<file path="src/rtl/rv32i_pkg.sv">
// Shared rv32i core types and constants; this slice holds the instruction-cache items.
package rv32i_pkg;

  localparam int unsigned DPW = 32;

  localparam logic [DPW-1:0] NOP_INSTR = 32'h0000_0013;

  typedef enum logic [1:0] {
    IDLE   = 2'd0,
    REQ    = 2'd1,
    REFILL = 2'd2
  } icache_state_e;

  function automatic int unsigned ic_index_bits(input int unsigned num_lines);
    return $clog2(num_lines);
  endfunction

  function automatic int unsigned ic_offset_bits(input int unsigned words_per_line);
    return $clog2(words_per_line);
  endfunction

  // Word-aligned address bits left over once index and offset are taken.
  function automatic int unsigned ic_tag_bits(input int unsigned num_lines,
                                              input int unsigned words_per_line);
    return DPW - 2 - $clog2(num_lines) - $clog2(words_per_line);
  endfunction

endpackage

</file>
<file path="src/rtl/i_cache_refill_fsm.sv">
// Miss/refill sequencer: request handshake, refill word counter and sticky flush tracking.
module i_cache_refill_fsm
  import rv32i_pkg::*;
#(
  parameter  int unsigned WordsPerLine = 4,
  localparam int unsigned OffsetBits   = ic_offset_bits(WordsPerLine)
) (
  input  logic                  clk,
  input  logic                  rst,
  input  logic                  miss,
  input  logic                  flush,
  input  logic                  mem_req_ready,
  input  logic                  mem_rsp_valid,
  output icache_state_e         state,
  output logic                  mem_req_valid,
  output logic                  word_we_c,
  output logic [OffsetBits-1:0] word_idx,
  output logic                  line_we_c
);

  localparam logic [OffsetBits-1:0] LastWord = OffsetBits'(WordsPerLine - 1);

  icache_state_e         state_q, state_d;
  logic [OffsetBits-1:0] cnt_q, cnt_d;
  logic                  flushed_q, flushed_d;

  always_ff @(posedge clk) begin
    if (rst) begin
      state_q   <= IDLE;
      cnt_q     <= '0;
      flushed_q <= 1'b0;
    end else begin
      state_q   <= state_d;
      cnt_q     <= cnt_d;
      flushed_q <= flushed_d;
    end
  end

  always_comb begin
    state_d   = state_q;
    cnt_d     = cnt_q;
    flushed_d = flushed_q;
    word_we_c = 1'b0;
    line_we_c = 1'b0;
    case (state_q)
      IDLE: begin
        if (miss) state_d = REQ;
      end
      REQ: begin
        if (mem_req_ready) begin
          state_d = REFILL;
          cnt_d   = '0;
        end
      end
      REFILL: begin
        if (mem_rsp_valid) begin
          word_we_c = 1'b1;
          cnt_d     = cnt_q + OffsetBits'(1);
          if (cnt_q == LastWord) begin
            state_d   = IDLE;
            // A flush seen at any point during this refill leaves the line invalid.
            line_we_c = ~flushed_q & ~flush;
          end
        end
      end
      default: state_d = IDLE;
    endcase
    if (flush && (state_q != IDLE)) flushed_d = 1'b1;
    if (state_d == IDLE) flushed_d = 1'b0;
  end

  assign state         = state_q;
  assign mem_req_valid = (state_q == REQ);
  assign word_idx      = cnt_q;

endmodule

</file>
<file path="src/rtl/i_cache_dm.sv">
// Direct-mapped read-only instruction cache for the fetch stage; same-cycle hit, line refill on miss.
module i_cache_dm
  import rv32i_pkg::*;
#(
  parameter int unsigned NumLines     = 16,
  parameter int unsigned WordsPerLine = 4,
  parameter int unsigned MissCntWidth = 16
) (
  input  logic                    clk,
  input  logic                    rst,
  input  logic [DPW-1:0]          PCF,
  input  logic                    req_valid,
  input  logic                    flush,
  output logic [DPW-1:0]          instr,
  output logic                    instr_valid,
  output logic                    stall,
  output logic                    mem_req_valid,
  output logic [DPW-1:0]          mem_req_addr,
  input  logic                    mem_req_ready,
  input  logic                    mem_rsp_valid,
  input  logic [DPW-1:0]          mem_rsp_data,
  output logic [MissCntWidth-1:0] miss_cnt
);

  localparam int unsigned IndexBits  = ic_index_bits(NumLines);
  localparam int unsigned OffsetBits = ic_offset_bits(WordsPerLine);
  localparam int unsigned TagBits    = ic_tag_bits(NumLines, WordsPerLine);
  localparam int unsigned LineBits   = TagBits + IndexBits;
  localparam int unsigned WordSlots  = NumLines * WordsPerLine;

  logic [OffsetBits-1:0] pc_off;
  logic [IndexBits-1:0]  pc_idx;
  logic [TagBits-1:0]    pc_tag;
  logic                  unused_pc_bits;

  assign pc_off         = PCF[OffsetBits+1:2];
  assign pc_idx         = PCF[OffsetBits+IndexBits+1:OffsetBits+2];
  assign pc_tag         = PCF[DPW-1:DPW-TagBits];
  assign unused_pc_bits = ^PCF[1:0];

  logic [DPW-1:0]          data_q [WordSlots];
  logic [TagBits-1:0]      tag_q  [NumLines];
  logic [NumLines-1:0]     valid_q;
  logic [LineBits-1:0]     miss_line_q;
  logic [MissCntWidth-1:0] miss_cnt_q;

  icache_state_e         state;
  logic                  hit;
  logic                  miss;
  logic                  word_we;
  logic                  line_we;
  logic [OffsetBits-1:0] word_idx;
  logic [IndexBits-1:0]  fill_idx;
  logic [TagBits-1:0]    fill_tag;

  assign hit = req_valid & valid_q[pc_idx] & (tag_q[pc_idx] == pc_tag) & (state == IDLE);
  assign miss = (state == IDLE) & req_valid & ~hit & ~flush;

  assign fill_idx = miss_line_q[IndexBits-1:0];
  assign fill_tag = miss_line_q[LineBits-1:IndexBits];

  i_cache_refill_fsm #(
    .WordsPerLine (WordsPerLine)
  ) u_refill_fsm (
    .clk           (clk),
    .rst           (rst),
    .miss          (miss),
    .flush         (flush),
    .mem_req_ready (mem_req_ready),
    .mem_rsp_valid (mem_rsp_valid),
    .state         (state),
    .mem_req_valid (mem_req_valid),
    .word_we_c     (word_we),
    .word_idx      (word_idx),
    .line_we_c     (line_we)
  );

  // Storage arrays and the latched miss line carry no reset; valid bits gate their use.
  always_ff @(posedge clk) begin
    if (miss) miss_line_q <= PCF[DPW-1:OffsetBits+2];
    if (word_we) data_q[{fill_idx, word_idx}] <= mem_rsp_data;
    if (line_we) tag_q[fill_idx] <= fill_tag;
  end

  always_ff @(posedge clk) begin
    if (rst) begin
      valid_q <= '0;
    end else if (flush) begin
      valid_q <= '0;
    end else if (line_we) begin
      valid_q[fill_idx] <= 1'b1;
    end
  end

  always_ff @(posedge clk) begin
    if (rst) begin
      miss_cnt_q <= '0;
    end else if (miss && !(&miss_cnt_q)) begin
      miss_cnt_q <= miss_cnt_q + MissCntWidth'(1);
    end
  end

  assign instr        = hit ? data_q[{pc_idx, pc_off}] : NOP_INSTR;
  assign instr_valid  = hit;
  assign stall        = (req_valid & ~hit) | (state != IDLE);
  assign mem_req_addr = {miss_line_q, (OffsetBits + 2)'(0)};
  assign miss_cnt     = miss_cnt_q;

endmodule

</file>
<file path="config.mk">
export PLATFORM = asap7
export DESIGN_NAME = i_cache_dm
export DESIGN_NICKNAME = d
export VERILOG_FILES = /design/src/rtl/rv32i_pkg.sv /design/src/rtl/i_cache_refill_fsm.sv /design/src/rtl/i_cache_dm.sv
export SDC_FILE = /design/constraint.sdc
export NUM_CORES = 2
export LEC_CHECK = 0
export CAP_MARGIN = 20
export CORE_MARGIN = 1
export CORE_UTILIZATION = 30
export CORNER = WC
export CTS_BUF_LIST = BUFx2_ASAP7_75t_R
export DETAILED_ROUTE_END_ITERATION = 6
export DONT_BUFFER_PORTS = 1
export GPL_ROUTABILITY_DRIVEN = 1
export PLACE_DENSITY_LB_ADDON = 0.25
export RECOVER_POWER = 100
export SYNTH_ARGS = -nofsm -noshare
export SYNTH_HDL_FRONTEND = slang
export SYNTH_SLANG_ARGS = --single-unit
</file>
<file path="constraint.sdc">
# times in ps, capacitances in fF
create_clock -name clk -period 695 [get_ports clk]
set_input_delay 69.5 -clock clk [delete_from_list [all_inputs] [get_ports clk]]
set_output_delay 69.5 -clock clk [all_outputs]
set_load 2 [all_outputs]
</file>
==> results_dict.tcl <==
set metrics [dict create \
    antenna_cells 0 \
    ys_warn_count 1 \
    postRouteAntennaNets 0 \
    clock_latency_ps 310 \
    combPwrFrac 0.122 \
    leakagePower_nw 24490 \
    grt_pass1_vias 106322 \
    synth_top_area_share 0.4310 \
    synthTopCellsByArea "DFFHQNx1 (43%), AO21x1 (17%), NOR2x1 (8.2%)" \
    cp_cell_sequence "BUFx24 -> BUFx24 -> BUFx24 -> BUFx24 -> BUFx24 -> BUFx24 -> OA211x2 -> OR3x1 -> AO21x1 -> OA211x2 -> AO21x1 -> OA211x2" \
    outcome "finished with violations" \
    wl_m3_microns 23730 \
    clk_transition_reported_paths_ps 35 \
    core_region_area_sq_um 5610 \
    syn-instance-count 13511 \
    fp.dieW_microns 77.04 \
    drt_iter0_drc 2621 \
    viasPerCell 8.127 \
    max-cap-violations 0 \
    syn_area_sq_um 1689 \
    grt_max_degree 236 \
    synth_seq_area_share 0.4310 \
    fp.dieH_microns 77.04 \
    m4RoutedLength_microns 4549 \
    worst-path-max-fanout 153 \
    slowest_delay_ps 124 \
    dp_hpwl_microns 29150 \
    drc_errors 0 \
    routedWlPerCell_microns 3.343 \
    fmaxAchievable_mhz 863.5 \
    io_pins 153 \
    critPathSlowestCell "BUFx24" \
    fin_crit_ps 1158 \
    fin_setup_tns_ps -23332 \
    clock_sinks 2497 \
    rsz0062_at_grt "true" \
    cts_made_buffers 464 \
    post-route-period-util 1.666 \
    highest_layer "M6" \
    worstPathBufferInverterCount 6 \
    ir_worst_vdd_mv 1.908 \
    timing.final.ws_setup_ps -463.0 \
    ys_types 37 \
    die_area_sq_um 5935 \
    h-tree-depth 5 \
    hold_violations 0 \
    final_layout_size_suffix_gt1_frac 0.3225 \
    clockRootBuffer "BUFx2" \
    skew_ps 55.29 \
    grt_pass1_wl_microns 71050 \
    slew_headroom -0.4435 \
    drt-pass1-iter-count 4 \
    track_usage 0.09860 \
    tightest_slew_ps 461.9 \
    drt-total-wl_microns 51460 \
    m2Wirelength_microns 22080 \
    switching_power_mw 1.765 \
    crit_path_start_kind "primary input" \
    drv_slew 551 \
    place_congestion 0.5591 \
    yosysTopAreaCell "DFFHQNx1" \
    rows 277 \
    violations "slew limit, setup timing" \
    crit_top_cell "BUFx24" \
    p_clk_frac 0.326 \
    cts_tree "done" \
    ys_seq_elements 2497 \
    fin_nets 14156 \
    port_buffers 0 \
    grt-ovfl-total 0 \
    final-setup-viol-count 230 \
    arrival_ps 1089 \
    max-clock-path-buffers 4 \
    area_growth_pct 7.424 \
    power.density_nw_per_um2 3559 \
    critPathTopFamily "buffers and inverters" \
    criticalPathCategory "primary input to primary output" \
    cp.required_ps 626 \
    start_util 0.3012 \
    async_flop_share 0 \
    place_ws_ps -300.4 \
    p_int_mw 4.669 \
    worstHoldPathType "primary input to flop" \
    switching_share 0.2733 \
    synth_area_per_cell_sq_um 0.1250 \
    vias 125089 \
    sequentialPowerShare 0.551 \
    synth-main-ff-cell "DFFHQNx1" \
    endpoint_kind "primary output" \
]
registers in the layout (all words and copies together), names as in the netlist:
signal                  cells
data_q                   2048
miss_cnt                   16
miss_line_q                28
tag_q                     384
u_refill_fsm.flushed_q      1
u_refill_fsm.state          2
u_refill_fsm.word_idx       2
valid_q                    16
routing by layer:
metal,vias to the layer above,GRT usage
M2,71566,0.2481
M5,4,0.01431
M7,-,0
M6,0,0
M1,46251,-
M3,6445,0.1935
M4,823,0.02422
stage by stage:
stage	total power [mW]	instance area (sq um)	util	hold WS, ps	std cells
finish	6.458	1815	0.3235	58.29	15392
global route	6.667	1815	0.3235	0.2805	15392
CTS	6.466	1811	0.3228	0.008604	15322
detailed placement	4.345	1694	0.3019	76.02	13869
global placement	4.343	1693	0.3018	75.67	13868
floorplan	4.261	1690	-	75.54	13514
cell usage after synthesis, drive strengths merged, types with 9 or more instances:
library cell	n
AOI22	9
NAND2	1193
AND3	255
BUF	1381
AOI21	83
AO21	3263
OA21	862
OAI21	66
OR2	36
NOR2	1581
AND2	894
AO33	13
DFFHQN	2497
OR3	272
OA211	522
OR4	15
AO22	25
INV	488
power groups by stage:
stage | logic (mW) | clock network (mW) | registers (mW)
6_report | 0.790 | 2.11 | 3.56
5_1_grt | 0.822 | 2.28 | 3.56
4_1_cts | 0.773 | 2.13 | 3.56
3_5_place_dp | 0.649 | 0 | 3.70
3_3_place_gp | 0.645 | 0 | 3.70
2_1_floorplan | 0.571 | 0 | 3.69
worst paths after layout:
check / startpoint / to / slack (ps) / cells after the start
setup / recovery: PCF[3] / instr[2] / -463 / 12
hold / removal: rst / miss_cnt[13] / 58 / 10
setup reg to reg: tag_q[6][15] / miss_cnt[14] / -153 / 16
hold reg to reg: data_q[56][15] / data_q[56][15] / 78 / 1
logic make-up after synthesis:
kind of cell              count (synthesis)  share of synthesized area
AOI/OAI and AO/OA                      4866                     0.2732
and+or+nand+nor                        4268                     0.2217
DFF                                    2497                     0.4310
buffers and inverters                  1869                    0.07313
xor gates and xnor gates                 10                  0.0009493
other                                     1                 0.00002589
final cells by class:
type	count	area (sq um)
Tap cell	972	28.34
Tie cell	4	0.1750
Sequential cell	2497	728.1
Multi-Input combinational cell	9144	838.2
Fill cell	26156	3795
Clock buffer	708	51.61
Inverter	488	21.80
Timing Repair Buffer	1487	140.4
Clock inverter	92	6.153
cells in the final DEF, fill, tap and decap left out, drive strengths merged, types with 4 or more instances in the layout:
cell type / count
OR2: 36
AO21: 3263
AO22: 25
AOI22: 9
OA33: 8
AO32: 7
AO33: 13
NAND2: 1193
OR3: 272
INV: 579
DFFHQN: 2497
BUF: 2195
AOI21: 83
OAI21: 66
TIELO: 4
AND4: 7
OA211: 522
OR5: 7
OR4: 15
NOR2: 1581
AND3: 255
XOR2: 7
AND2: 894
NOR3: 5
OA21: 862
worst register-to-register path, stage by stage, from the launching register on:
cell and delay (ps):
DFFHQNx1 91, AND2x2 40, AO21x1 31, AO22x1 41, OR3x1 64, AND3x1 38, OR4x1 60, OR4x1 53
OR5x2 107, INVx6 39, BUFx6f 40, BUFx3 25, BUFx4f 25, BUFx12f 25, BUFx12f 28, OR5x1 40
OA211x2 39
repair_timing:
action                     4_1_cts  5_1_grt
pin swaps                       32       22
setup endpoints to repair       80       80
gates cloned                     5        6
hold buffers                   638       51
hold endpoints to repair      2460      219
setup buffers                   11        8
No activity file was read; power rests on OpenSTA's default activity.
